File: config.mk
export PLATFORM = ihp-sg13g2
export DESIGN_NAME = alu_cmd_ctrl
export DESIGN_NICKNAME = d
export VERILOG_FILES = /design/src/rtl/alu_cmd_ctrl.sv
export SDC_FILE = /design/constraint.sdc
export NUM_CORES = 1
export LEC_CHECK = 0
export BUFFER_PORTS_ARGS = -buffer_cell sg13g2_buf_2
export CORE_MARGIN = 25
export CORE_UTILIZATION = 50
export CTS_BUF_LIST = sg13g2_buf_4 sg13g2_buf_8
export DETAILED_ROUTE_END_ITERATION = 7
export PLACE_DENSITY = 0.82
export SYNTH_ARGS = -nofsm -noshare
export SYNTH_HDL_FRONTEND = slang
export SYNTH_SLANG_ARGS = --single-unit
File: constraint.sdc
create_clock -name CLK -period 1.5 [get_ports CLK]
set_input_delay 0.15 -clock CLK [delete_from_list [all_inputs] [get_ports CLK]]
set_output_delay 0.15 -clock CLK [all_outputs]
set_load 0.005 [all_outputs]
File: src/rtl/alu_cmd_ctrl.sv
// -----------------------------------------------------------------------------
// alu_cmd_ctrl
// Command sequencer sitting directly in front of the 16-bit ALU. It parses
// byte frames from the UART RX path, loads the ALU operands and function code,
// and enables the ALU clock only for the operation window. It then captures the
// ALU result and returns it to the UART TX path as two bytes, low byte first.
//
// Frames:
//   CMD_ALU_OP  : opcode, A[7:0], A[15:8], B[7:0], B[15:8], FUN
//   CMD_ALU_NOP : opcode, FUN                (reuses the stored A and B)
//
// Ports:
//   CLK         system clock
//   RST         asynchronous reset, active-low
//   RX_P_DATA   received byte
//   RX_D_VLD    one-cycle strobe, RX_P_DATA valid
//   ALU_OUT     registered ALU result
//   ALU_A       ALU operand A
//   ALU_B       ALU operand B
//   ALU_FUN     ALU function select
//   ALU_CLK_EN  enable for the ALU clock-gating cell
//   TX_P_DATA   byte to transmit
//   TX_D_VLD    TX byte valid
//   TX_BUSY     TX cannot accept a byte while high
//   CMD_ERR     one-cycle error pulse
// -----------------------------------------------------------------------------
module alu_cmd_ctrl #(
   parameter int                DATA_W      = 8,
   parameter int                OPRND_W     = 16,
   parameter int                FUN_W       = 4,
   parameter logic [DATA_W-1:0] CMD_ALU_OP  = 8'hCC,
   parameter logic [DATA_W-1:0] CMD_ALU_NOP = 8'hDD
) (
   input  logic               CLK,
   input  logic               RST,
   input  logic [DATA_W-1:0]  RX_P_DATA,
   input  logic               RX_D_VLD,
   input  logic [OPRND_W-1:0] ALU_OUT,
   output logic [OPRND_W-1:0] ALU_A,
   output logic [OPRND_W-1:0] ALU_B,
   output logic [FUN_W-1:0]   ALU_FUN,
   output logic               ALU_CLK_EN,
   output logic [DATA_W-1:0]  TX_P_DATA,
   output logic               TX_D_VLD,
   input  logic               TX_BUSY,
   output logic               CMD_ERR
);

   typedef enum logic [3:0] {
      IDLE     = 4'd0,
      GET_A0   = 4'd1,
      GET_A1   = 4'd2,
      GET_B0   = 4'd3,
      GET_B1   = 4'd4,
      GET_FUN  = 4'd5,
      ALU_RUN  = 4'd6,
      ALU_WAIT = 4'd7,
      TX_LO    = 4'd8,
      TX_HI    = 4'd9
   } state_t;

   // Highest function code the ALU implements; 0x0F and above are rejected.
   localparam logic [DATA_W-1:0] FUN_MAX = 8'h0E;

   state_t             state_r;
   logic [OPRND_W-1:0] result_r;

   // True when a received function byte selects an implemented ALU function.
   function automatic logic fun_ok(input logic [DATA_W-1:0] b);
      return (b <= FUN_MAX);
   endfunction

   // Frame parser, ALU window control and TX handshake; all outputs registered.
   always_ff @(posedge CLK or negedge RST) begin
      if (!RST) begin
         state_r    <= IDLE;
         result_r   <= {OPRND_W{1'b0}};
         ALU_A      <= {OPRND_W{1'b0}};
         ALU_B      <= {OPRND_W{1'b0}};
         ALU_FUN    <= {FUN_W{1'b0}};
         ALU_CLK_EN <= 1'b0;
         TX_P_DATA  <= {DATA_W{1'b0}};
         TX_D_VLD   <= 1'b0;
         CMD_ERR    <= 1'b0;
      end else begin
         // Pulses and the clock window are re-asserted explicitly each cycle.
         CMD_ERR    <= 1'b0;
         ALU_CLK_EN <= 1'b0;
         case (state_r)
            IDLE: begin
               if (RX_D_VLD) begin
                  if (RX_P_DATA == CMD_ALU_OP) begin
                     state_r <= GET_A0;
                  end else if (RX_P_DATA == CMD_ALU_NOP) begin
                     state_r <= GET_FUN;
                  end else begin
                     CMD_ERR <= 1'b1;
                  end
               end
            end
            GET_A0: begin
               if (RX_D_VLD) begin
                  ALU_A[DATA_W-1:0] <= RX_P_DATA;
                  state_r           <= GET_A1;
               end
            end
            GET_A1: begin
               if (RX_D_VLD) begin
                  ALU_A[OPRND_W-1:DATA_W] <= RX_P_DATA;
                  state_r                 <= GET_B0;
               end
            end
            GET_B0: begin
               if (RX_D_VLD) begin
                  ALU_B[DATA_W-1:0] <= RX_P_DATA;
                  state_r           <= GET_B1;
               end
            end
            GET_B1: begin
               if (RX_D_VLD) begin
                  ALU_B[OPRND_W-1:DATA_W] <= RX_P_DATA;
                  state_r                 <= GET_FUN;
               end
            end
            GET_FUN: begin
               if (RX_D_VLD) begin
                  if (fun_ok(RX_P_DATA)) begin
                     ALU_FUN    <= RX_P_DATA[FUN_W-1:0];
                     ALU_CLK_EN <= 1'b1;
                     state_r    <= ALU_RUN;
                  end else begin
                     CMD_ERR <= 1'b1;
                     state_r <= IDLE;
                  end
               end
            end
            ALU_RUN: begin
               // Second enabled cycle covers one cycle of gating-cell latency.
               CMD_ERR    <= RX_D_VLD;
               ALU_CLK_EN <= 1'b1;
               state_r    <= ALU_WAIT;
            end
            ALU_WAIT: begin
               CMD_ERR   <= RX_D_VLD;
               result_r  <= ALU_OUT;
               TX_P_DATA <= ALU_OUT[DATA_W-1:0];
               TX_D_VLD  <= 1'b1;
               state_r   <= TX_LO;
            end
            TX_LO: begin
               CMD_ERR <= RX_D_VLD;
               if (!TX_BUSY) begin
                  TX_D_VLD <= 1'b0;
                  state_r  <= TX_HI;
               end
            end
            TX_HI: begin
               // First cycle here is the mandatory idle gap after the low byte.
               CMD_ERR <= RX_D_VLD;
               if (!TX_D_VLD) begin
                  TX_P_DATA <= result_r[OPRND_W-1:DATA_W];
                  TX_D_VLD  <= 1'b1;
               end else if (!TX_BUSY) begin
                  TX_D_VLD <= 1'b0;
                  state_r  <= IDLE;
               end
            end
            default: begin
               state_r  <= IDLE;
               TX_D_VLD <= 1'b0;
            end
         endcase
      end
   end

endmodule

Yosys cells after proc, flatten, opt, wreduce, memory -nomap -nowiden:

Index checks and enable logic that the tools add are counted.

* flip-flop bits (word level): 67
* bits of input ports: 28
* output and inout bits: 47

* magnitude comparators: 1
* eq/ne operators: 22
* multiplexer cells: 28
* bitwise operators: 1
* reductions and logical operators: 12

Operator list (count)
* $mux W4: 11
* $pmux W4 S10: 1
* $ne A2 B2 Y1 const B: 10
* $eq A4 B3 Y1 const B: 4
* $eq A8 B8 Y1 const B: 2
* $pmux W8 S2: 1
* $reduce_and A2 Y1: 6
* $mux W1: 10
* $reduce_and A10 Y1: 1
* $eq A4 B2 Y1 const B: 2
* $eq A4 B4 Y1 const B: 2
* $le A8 B4 Y1 const B: 1
* $mux W8: 1
* $reduce_or A7 Y1: 1
* $eq A4 B1 Y1 const B: 1
* $logic_not A4 Y1: 1
* $pmux W1 S4: 1
* $reduce_or A4 Y1: 1
* $mux W3: 1
* $ne A3 B3 Y1 const B: 1
* $pmux W1 S3: 1
* $reduce_and A3 Y1: 1
* $pmux W1 S2: 1
* $reduce_bool A2 Y1: 1
* $not A1 Y1: 1

Logic depth before layout (Yosys ltp):

Gate-level depths: netlist (run 1).

* word-level depth: 5
* gate-level depth with buffers: 6

Worst setup path after synthesis (run 1):

No wires, ideal clock.

* path kind: flip-flop to flip-flop
* start point: register state_r[0]
* end point: register ALU_A[0]
* setup time: 122 ps
* data arrival time: 925 ps
* setup slack: 454 ps
* stages on the path, launching flop included: 5
* path buffers: 1
* cell sequence: dfrbpq_1 > buf_16 > nand3_1 > nor3_2 > mux2_1

* cells in the longest elaborated chain, start to end: 2

Ends and longest elaborated chain
* from (decl): line 65 `state_t state_r;`
* from (signal assigned): line 76 `state_r <= IDLE;`
* from (signal assigned): line 93 `state_r <= GET_A0;`
* from (signal assigned): line 95 `state_r <= GET_FUN;`
* $eq A4 B1 Y1: line 89 `case (state_r)`
* $reduce_and A2 Y1 (no source line)
* to (signal assigned): line 78 `ALU_A <= {OPRND_W{1'b0}};`
* to (decl): line 39 `output logic [OPRND_W-1:0] ALU_A,`

No other way between the ends.
A chain may end at the register's enable or synchronous reset.

Final worst setup path (run 1):

* start point: register state_r[2]
* end point: register TX_P_DATA[1]

* cells in the longest elaborated chain, start to end: 3
* elaborated cells between the ends (all ways): 6
* those cells by class: eq/ne: 3; mux: 1; reduce/logical: 2

Ends and longest elaborated chain
* $eq A4 B4 Y1 / $eq A4 B3 Y1 (equally long branches): line 89
* $ne A2 B2 Y1 (no source line) / $reduce_bool A2 Y1 (equally long branches)
* $reduce_and A2 Y1 (no source line)
* to (signal assigned): line 82 `TX_P_DATA <= {DATA_W{1'b0}};`
* to (signal assigned): line 146 `TX_P_DATA <= ALU_OUT[DATA_W-1:0];`
* to (signal assigned): line 161 `TX_P_DATA <= result_r[OPRND_W-1:DATA_W];`
* to (decl): line 43 `output logic [DATA_W-1:0] TX_P_DATA,`

Parallel ways exist; a longest one is shown, timed or not.

==> results by group, run 1 <==
Setup path
  – Worst path required time: 1.71 ns
  – CP endpoint kind: flop
  – Top Family by Delay on Critical Path: simple AND/OR/NAND/NOR gates
  – Crit path buf inv count: 0
  – Crit-path most repeated cell: mux2_1
  – Crit path kind: flop to flop
  – CP startpoint kind: flop
  – Worst path max stage delay: 0.42 ns
  – CP max stage cell: nand3_1
  – Critical path data arrival time: 1.48 ns
  – CP Cell Sequence: nor2_2 -> nand3_1 -> mux2_1 -> mux2_1
  – CP Max Fanout: 8

Layout
  – Area Overhead vs Synth: 24.30%
  – Layout cell share with drive strength beyond 1: 34.13%
  – Sequential cell area: 2890 um2
  – Layout Utilization: 63.84%
  – FILL cells: 419
  – Fin nets: 318
  – N_diodes: 0
  – Footprint of the multi-input gates: 1646 um2

STA
  – RSZ-0062 raised after global routing: false
  – Fin. Hold Viols: 0
  – Relative slew slack: 81.32%
  – Period utilization: 84.55%
  – Clk_skew: 0.002691 ns
  – Setup TNS: 0 ns
  – Tmin final: 1.268 ns
  – Setup-failing EPs final: 0
  – Final Max Tran Viols: 0
  – Max-fanout violation count: 1
  – Pin slew with the least headroom to its limit: 0.4683 ns
  – Fmax: 788.5 MHz

Synthesis
  – Cell with the most instances after synthesis: mux2_1
  – Synth Cell Area: 4659 um2
  – Most used DFF post-synth: dfrbpq_1
  – Distinct cells, synth: 29
  – Yosys top cell area share: 62.03%
  – Most frequent cells after synthesis: 60 x mux2_1, 59 x dfrbpq_1, 8 x nor2_1, 8 x o21ai_1
  – Mean Syn Cell Area: 24.92 um2
  – Syn nets: 215
  – Warnings from Yosys: 1
  – Seq cells post-synth: 59
  – Post-Synthesis Cells: 187
  – Seq/Total Area, Yosys: 62.03%
  – Leading area contributor after synthesis: dfrbpq_1
  – Most area-consuming cells after synthesis: dfrbpq_1 62%, mux2_1 23%, o21ai_1 1.6%, nor2_1 1.2%, buf_16 0.97%

Power
  – Net switching power: 1329 uW
  – Total Power: 6163 uW
  – Leakage: 0.2516 uW
  – Reg power frac: 56.2%
  – Power Dens Cells: 1064 nW/um2
  – Clock network power share: 20.3%
  – Comb pwr share: 23.5%
  – Worst VDD drop: 12.68 mV
  – Internal: 4834 uW
  – Switching part of the total: 21.57%

Die
  – Core Area: 9072 um2
  – Die width: 146.5 um
  – Top Ports: 75
  – Rows: 25
  – Die height: 146.5 um
  – # Taps: 0
  – Die area: 21,470 um2
  – Initial Util: 51.36%

CTS
  – Sink Count: 59
  – Setup Fix Bufs, Post-CTS: 0
  – Num CTS Buffers: 17
  – TritonCTS clock tree: done
  – # H-tree levels: 4
  – Root buffer cell: buf_4
  – Clock tree buffer depth: 2
  – Post-CTS resize count: 0
  – Clock Latency Late Sink: 0.32 ns
  – Clock transition at path regs: 0.03 ns

Global routing
  – Initial antenna violation count: 0
  – Maximum number of pins on one net before global-route repair: 17
  – Wire length of the first global-routing pass: 14,090 um
  – Vias in the first global route: 1,910
  – Overflow after GRT: 0
  – Total track usage: 6.157%

Placement
  – Detailed placer's ending HPWL: 7318 um
  – I/O Buffers: 74
  – Routability congestion estimate: 0.5260

Detailed routing
  – Routed via count: 1,820
  – Total Wirelength: 9487 um
  – DRC viols: 0
  – Drt pass-1 iters: 4
  – DR WL/cell: 32.38 um
  – DR iter-0 viols: 125
  – Routed Antenna Nets: 0
  – Vias per std cell: 6.212

Job
  – Max Cap Viol: 0

Status
  – Failing checks: fanout limit
  – Status: complete, but fails checks

Worst hold path
  – HP Class: input pin to flop
area by class of cell:
type | instances | share of cell area [%]
repair buffers | 91 | 13.97
clock buffers | 17 | 6.767
clock inverters | 5 | 0.4699
multi-input cells | 117 | 28.41
flip-flops and latches | 59 | 49.91
inverters | 4 | 0.4699
per-layer routing:
metal	up-vias	GRT usage [%]	routed length [um]
Metal4	0	0	104
Metal2	863	17.02	5603
Metal3	30	8.608	3778
Metal1	927	-	-
Metal5	-	0	0
cells in the final DEF, fill, tap and decap left out, types with 2 or more instances in the layout:
cell / netlist / final
buf_2: 4 / 77
mux2_1: 60 / 60
dfrbpq_1: 59 / 59
buf_8: 0 / 16
buf_1: 2 / 13
nor2_1: 8 / 8
inv_1: 3 / 8
o21ai_1: 8 / 8
nand2_1: 5 / 5
nand3_1: 5 / 5
nand2b_1: 4 / 4
nand4_1: 3 / 3
and2_1: 3 / 3
nor4_1: 2 / 2
nor3_2: 2 / 2
a21oi_1: 2 / 2
a22oi_1: 2 / 2
nor3_1: 2 / 2
a221oi_1: 2 / 2
cells by family after synthesis:
group           Yosys count  synth area share (%)
compound gates           15                 3.308
xor+xnor                  1                0.3115
buf+inv                  11                 2.648
flops                    59                 62.03
mux                      60                 23.36
simple gates             41                 8.333
path summary, 6_finish.rpt:
path                            cells after the start                   start  slack (ns)                  endpoint
worst max-delay path                                4  state_r[2]$_DFFE_PN0P_        0.23  TX_P_DATA[1]$_DFFE_PN0P_
worst min-delay path                                2             ALU_OUT[15]        0.02  result_r[15]$_DFFE_PN0P_
worst max register to register                      4  state_r[2]$_DFFE_PN0P_        0.23  TX_P_DATA[1]$_DFFE_PN0P_
worst min register to register                      1   ALU_A[10]$_DFFE_PN0P_        0.31     ALU_A[10]$_DFFE_PN0P_
max in group asynchronous                           3                     RST        0.96    ALU_FUN[3]$_DFFE_PN0P_
min in group asynchronous                           1                     RST        0.07     ALU_B[11]$_DFFE_PN0P_
timing repair:
action	in CTS	in global routing
hold buffers	0	1
hold endpoints to repair	0	1
endpoints found under the setup margin	0	0
registers in the layout, indices dropped and copies added (netlist names):
name / count
state_r: 4
TX_D_VLD: 1
ALU_B: 16
TX_P_DATA: 8
ALU_FUN: 4
ALU_CLK_EN: 1
CMD_ERR: 1
ALU_A: 16
result_r: 8
stage by stage:
step	cell area [um2]	hold WS (ns)	worst slack [ns]	instances
after floorplan	4659	0.2365	0.4537	187
after global placement	5356	0.3083	0.2842	270
after detailed placement	5356	0.3090	0.2540	270
after CTS	5775	0.007396	0.2475	292
after global routing	5792	0.002670	0.1509	293
final	5792	0.01722	0.2318	293
power groups by stage:
stage | clock network (uW) | logic (uW) | registers [uW]
after CTS | 1260 | 1470 | 3470
after global routing | 1340 | 1590 | 3530
final | 1250 | 1450 | 3460
after detailed placement | 0 | 1460 | 3490
after floorplan | 0 | 834 | 3410
after global placement | 0 | 1430 | 3470
Note: power is estimated with default switching activity, not from simulation.
==> run 2, diff against run 1 <==
--- a/config.mk
+++ b/config.mk
@@ -7,10 +7,10 @@
 export LEC_CHECK = 0
 export BUFFER_PORTS_ARGS = -buffer_cell sg13g2_buf_2
 export CORE_MARGIN = 25
-export CORE_UTILIZATION = 50
+export CORE_UTILIZATION = 49
 export CTS_BUF_LIST = sg13g2_buf_4 sg13g2_buf_8
 export DETAILED_ROUTE_END_ITERATION = 7
-export PLACE_DENSITY = 0.82
+export PLACE_DENSITY = 0.84
 export SYNTH_ARGS = -nofsm -noshare
 export SYNTH_HDL_FRONTEND = slang
 export SYNTH_SLANG_ARGS = --single-unit
==> constraint.sdc (replaced) <==
create_clock -name CLK -period 1 [get_ports CLK]
set_input_delay 0.1 -clock CLK [delete_from_list [all_inputs] [get_ports CLK]]
set_output_delay 0.1 -clock CLK [all_outputs]
set_load 0.005 [all_outputs]
==> results by group, run 2 (synthesis results as in run 1) <==
Detailed routing
  – DRC viols: 0 (unchanged)
  – Total Wirelength: 10,730 um (+13%)
  – Routed Antenna Nets: 0 (unchanged)
  – Routed via count: 2,039 (+12%)
  – Vias per std cell: 5.945 (-4.3%)
  – DR WL/cell: 31.28 um (-3.4%)
  – Drt pass-1 iters: 4 (unchanged)
  – DR iter-0 viols: 127 (+1.6%)

Worst hold path
  – HP Class: input pin to flop
  – WHS Path Cells: 2 (unchanged)

Die
  – Die height: 147.5 um (+0.67%)
  – Die area: 21,760 um2 (+1.3%)
  – Initial Util: 50.85% (-0.51 points)
  – Die width: 147.5 um (+0.67%)
  – Top Ports: 75 (unchanged)
  – # Taps: 0 (unchanged)
  – Rows: 25 (unchanged)
  – Core Area: 9163 um2 (+1.0%)

STA
  – RSZ-0062 raised after global routing: true
  – Setup TNS: 0 ns (unchanged)
  – Clk_skew: 0.005252 ns (+0.002561 ns)
  – Final worst setup slack: 0.01691 ns (-0.2149 ns)
  – Setup-failing EPs final: 0 (unchanged)
  – Pin slew with the least headroom to its limit: 0.2263 ns (-0.2420 ns)
  – Fin. Hold Viols: 0 (unchanged)
  – Tmin final: 0.9831 ns (-0.2851 ns)
  – Final Max Tran Viols: 0 (unchanged)
  – Fmax: 1017 MHz (+29%)
  – Max-fanout violation count: 1 (unchanged)
  – Period utilization: 98.31% (+14 points)
  – Relative slew slack: 90.98% (+9.7 points)

Placement
  – Detailed placer's ending HPWL: 7776 um (+6.2%)
  – Routability congestion estimate: 0.5099 (-3.1%)
  – I/O Buffers: 74 (unchanged)
  – DP Cell Count: 288 (+6.7%)
  – Dpl ws: -0.03629 ns (-0.2903 ns)

Setup path
  – Worst path required time: 1.19 ns (-0.52 ns)
  – R2R cell count: 5 (+1)
  – Crit path kind: flop to flop
  – CP endpoint kind: flop
  – CP startpoint kind: flop
  – Critical path data arrival time: 1.18 ns (-0.30 ns)
  – CP Max Fanout: 8 (unchanged)

CTS
  – Root buffer cell: buf_4
  – TritonCTS clock tree: done
  – # H-tree levels: 4 (unchanged)
  – Clock tree buffer depth: 2 (unchanged)
  – Sink Count: 59 (unchanged)
  – Clock Latency Late Sink: 0.33 ns (about the same)
  – Num CTS Buffers: 17 (unchanged)
  – Clock transition at path regs: 0.03 ns (about the same)

Layout
  – Commonest non-fill, non-tap cell in the layout: buf_2
  – Sequential cell area: 2898 um2 (+0.25%)
  – N_diodes: 0 (unchanged)
  – Layout cell share with drive strength beyond 1: 36.15% (+2.0 points)
  – Most frequent cells in the layout: 81 x buf_2, 60 x mux2_1, 55 x dfrbpq_1
  – Top Registers: ALU_A x16, ALU_B x16
  – FILL cells: 373 (-11%)
  – Fin nets: 358 (+13%)
  – Footprint of the multi-input gates: 1664 um2 (+1.1%)
  – Count of non-filler cells in the finished layout: 343 (+17%)
  – Area Overhead vs Synth: 37.34%

Global routing
  – Maximum number of pins on one net before global-route repair: 17 (unchanged)
  – Overflow after GRT: 0 (unchanged)
  – Vias in the first global route: 2,085 (+9.2%)
  – Total track usage: 6.575% (+0.42 points)
  – Initial antenna violation count: 0 (unchanged)
  – Wire length of the first global-routing pass: 15,350 um (+8.9%)

Status
  – Failing checks: fanout limit
  – Status: complete, but fails checks

Power
  – Power Dens Cells: 1529 nW/um2 (+44%)
  – Worst VDD drop: 12.56 mV (-0.94%)
  – Leakage: 0.2358 uW (-6.3%)

Job
  – Max Cap Viol: 0 (unchanged)
[run 2: changes by cell type in the layout (fill, tap and decap cells not counted), sizes merged]
cell,delta
buf,+28
dlygate4sd3,+12
inv,+10
[run 2: timing repair]
item                                   CTS  global route
hold buffers                            11             2
setup buffers                            2             8
gates resized for setup                  4            10
endpoints found under the hold margin   12             2
pin swaps                                1             8
setup endpoints to repair               30            23
[run 2: final cells by class]
cell class / count / area share, %
flip-flops and latches: 59 / 45.28
multi-input cells: 117 / 26.00
repair buffers: 131 / 20.87
clock buffers: 17 / 6.124
clock inverters: 15 / 1.276
inverters: 4 / 0.4536
[run 2: metal layers]
| layer | vias up | global-route usage [%] | wire, um |
|---|---|---|---|
| Metal2 | 936 | 18.15 | 6211 |
| Metal3 | 84 | 8.929 | 3977 |
| Metal1 | 1019 | - | - |
| Metal4 | 0 | 0.3593 | 539 |
| Metal5 | - | 0 | 0 |
[run 2: report_power, final]
group	switching (uW)	total [uW]	internal (uW)
sequential	450	5210	4760
clock	725	1970	1250
combinational	1050	2600	1550
[run 2: final timing paths]
path / start / end / slack [ns]
hold reg to reg: ALU_B[9]$_DFFE_PN0P_ / ALU_B[9]$_DFFE_PN0P_ / 0.32
hold / removal: RX_P_DATA[7] / ALU_A[15]$_DFFE_PN0P_ / 0.009
setup / recovery: state_r[0]$_DFFE_PN0P_ / state_r[0]$_DFFE_PN0P_ / 0.02
min in group asynchronous: RST / ALU_B[14]$_DFFE_PN0P_ / 0.37
max in group asynchronous: RST / result_r[10]$_DFFE_PN0P_ / 0.27
setup reg to reg: state_r[0]$_DFFE_PN0P_ / state_r[0]$_DFFE_PN0P_ / 0.02
[run 2: critical path, stage by stage (launching register included)]
cell      delay (ns)
dfrbpq_2        0.23
nor2b_1         0.14
nor2_1          0.05
o21ai_1         0.20
nand2b_1        0.15
o21ai_1         0.08
[run 2: per-stage QoR]
| step | power, uW | hold WS (ns) | util (%) | instance area (um2) |
|---|---|---|---|---|
| global route | 10240 | -0.005047 | 69.84 | 6399 |
| detailed placement | 7612 | 0.2920 | 60.89 | 5579 |
| floorplan | 6376 | 0.1865 | - | 4665 |
| finish | 9784 | 0.009266 | 69.84 | 6399 |
| CTS | 9634 | 0.007326 | 68.34 | 6261 |
| global placement | 7501 | 0.2881 | 60.89 | 5579 |
==> run 3, diff against run 2 <==
--- a/config.mk
+++ b/config.mk
@@ -11,6 +11,8 @@
 export CTS_BUF_LIST = sg13g2_buf_4 sg13g2_buf_8
 export DETAILED_ROUTE_END_ITERATION = 7
 export PLACE_DENSITY = 0.84
+export RECOVER_POWER = 50
+export SKIP_LAST_GASP = 1
 export SYNTH_ARGS = -nofsm -noshare
 export SYNTH_HDL_FRONTEND = slang
 export SYNTH_SLANG_ARGS = --single-unit
==> results by group, run 3 (synthesis results as in run 1) <==
Layout
  – Post-route cell area: 6325 um2 (-1.2%)
  – N_diodes: 0 (unchanged)
  – Area Overhead vs Synth: 35.75%
  – FILL cells: 386 (+3.5%)
  – Count of non-filler cells in the finished layout: 341 (-0.58%)
  – Most frequent cells in the layout: 60 x mux2_1, 57 x buf_2, 55 x dfrbpq_1
  – Fin nets: 356 (-0.56%)
  – Layout cell share with drive strength beyond 1: 28.15% (-8.0 points)
  – Commonest non-fill, non-tap cell in the layout: mux2_1
  – Top Registers: ALU_A x16, ALU_B x16

Setup path
  – Crit path kind: flop to flop
  – CP Max Fanout: 8 (unchanged)
  – Worst path required time: 1.20 ns (about the same)
  – CP endpoint kind: flop
  – Critical path data arrival time: 1.22 ns (+0.04 ns)
  – CP startpoint kind: flop

Detailed routing
  – Metal3 WL post-DR: 3951 um (-0.65%)
  – Wire length on Metal2: 6017 um (-3.1%)
  – Drt pass-1 iters: 4 (unchanged)
  – DRC viols: 0 (unchanged)
  – Routed Metal4 length: 688 um (+28%)
  – DR WL/cell: 31.25 um (about the same)
  – DR iter-0 viols: 161 (+27%)
  – Routed Antenna Nets: 0 (unchanged)
  – Routed via count: 1,999 (-2.0%)
  – Vias per std cell: 5.862 (-1.4%)
  – Total Wirelength: 10,660 um (-0.67%)

STA
  – Final worst setup slack: -0.01784 ns (-0.03474 ns)
  – Clk_skew: 0.004916 ns (-0.0003361 ns)
  – Worst hold slack: 0.01214 ns (+0.002873 ns)
  – Max-fanout violation count: 1 (unchanged)
  – Relative slew slack: 90.97% (about the same)
  – Tmin final: 1.018 ns (+0.03474 ns)
  – Fin. Hold Viols: 0 (unchanged)
  – Setup-failing EPs final: 9 (+9)
  – Pin slew with the least headroom to its limit: 0.2263 ns (+0.00001836 ns)
  – Final Max Tran Viols: 0 (unchanged)
  – Period utilization: 101.8% (+3.5 points)
  – RSZ-0062 raised after global routing: true
  – Fmax: 982.5 MHz (-3.4%)

CTS
  – Clock Latency Late Sink: 0.33 ns (about the same)
  – Root buffer cell: buf_4
  – Num CTS Buffers: 17 (unchanged)
  – TritonCTS clock tree: done
  – Sink Count: 59 (unchanged)
  – Clock transition at path regs: 0.03 ns (about the same)
  – Clock tree buffer depth: 2 (unchanged)
  – # H-tree levels: 4 (unchanged)

Die
  – Die width: 147.5 um (unchanged)
  – Die height: 147.5 um (unchanged)
  – Initial Util: 50.85% (unchanged)
  – Top Ports: 75 (unchanged)
  – Die area: 21,760 um2 (unchanged)
  – Core Area: 9163 um2 (unchanged)
  – Rows: 25 (unchanged)
  – # Taps: 0 (unchanged)

Global routing
  – Maximum number of pins on one net before global-route repair: 17 (unchanged)
  – Initial antenna violation count: 0 (unchanged)
  – Vias in the first global route: 2,085 (unchanged)
  – Wire length of the first global-routing pass: 15,350 um (unchanged)
  – Total track usage: 6.575% (unchanged)
  – Overflow after GRT: 0 (unchanged)

Worst hold path
  – HP Class: input pin to flop

Placement
  – Routability congestion estimate: 0.5099 (unchanged)
  – Dpl cell area: 5579 um2 (unchanged)
  – Detailed placer's ending HPWL: 7776 um (unchanged)
  – I/O Buffers: 74 (unchanged)
  – DP Cell Count: 288 (unchanged)

Status
  – Status: complete, but fails checks
  – Failing checks: fanout limit, setup timing

Power
  – Power Dens Cells: 1529 nW/um2 (about the same)
  – Total Power: 9674 uW (-1.1%)
  – Worst VDD drop: 10.00 mV (-20%)
  – Leakage: 0.2369 uW (+0.46%)

Job
  – Max Cap Viol: 0 (unchanged)
[run 3: power breakdown]
part | internal, uW | total, uW | switching [uW]
combinational | 1460 | 2500 | 1040
clock | 1250 | 1970 | 727
sequential | 4760 | 5200 | 440
[run 3: layer usage]
layer   vias to the layer above  GRT usage, %  part of all wire, %
Metal4                        0        0.3593                  6.5
Metal1                     1013             -                    -
Metal5                        -             0                    0
Metal3                       87         8.929                   37
Metal2                      899         18.15                   56
[run 3: what timing repair did]
item	CTS	global route
hold buffers	11	2
endpoints found under the setup margin	30	39
pin swaps	1	8
setup buffers	2	6
hold endpoints to repair	12	2
resized for setup	3	8
[run 3: critical path: stages, from the launching register on]
cell and delay (ns):
dfrbpq_2 0.22, nor2b_2 0.15, nand2_1 0.13, o21ai_1 0.08, nand2_2 0.09, buf_8 0.10
mux2_1 0.13
[run 3: area by class of cell]
class / count / area, um2 / share of cell area, %
timing repair buffer: 129 / 1270 / 20.08
inverter: 4 / 27.22 / 0.4303
multi-input combinational: 117 / 1657 / 26.19
clock inverter: 15 / 81.65 / 1.291
sequential: 59 / 2898 / 45.81
clock buffer: 17 / 391.9 / 6.196
[run 3: path summary, 6_finish.rpt]
path | from | to | slack (ns) | depth (start not counted)
worst max-delay path | state_r[2]$_DFFE_PN0P_ | TX_P_DATA[5]$_DFFE_PN0P_ | -0.02 | 6
worst min-delay path | RX_P_DATA[7] | ALU_A[15]$_DFFE_PN0P_ | 0.01 | 2
worst max register to register | state_r[2]$_DFFE_PN0P_ | TX_P_DATA[5]$_DFFE_PN0P_ | -0.02 | 6
worst min register to register | TX_P_DATA[3]$_DFFE_PN0P_ | TX_P_DATA[3]$_DFFE_PN0P_ | 0.31 | 1
max in group asynchronous | RST | ALU_B[12]$_DFFE_PN0P_ | 0.08 | 4
min in group asynchronous | RST | ALU_B[14]$_DFFE_PN0P_ | 0.42 | 2
[run 3: metrics by stage]
stage / TNS (ns) / setup slack [ns] / util (%)
final: -0.09492 / -0.01784 / 69.03
after global routing: -0.6418 / -0.06130 / 69.03
after CTS: -0.01698 / -0.01698 / 68.32
after detailed placement: -0.3831 / -0.03629 / 60.89
after global placement: 0 / 0.008846 / 60.89
after floorplan: -0.3572 / -0.04465 / -
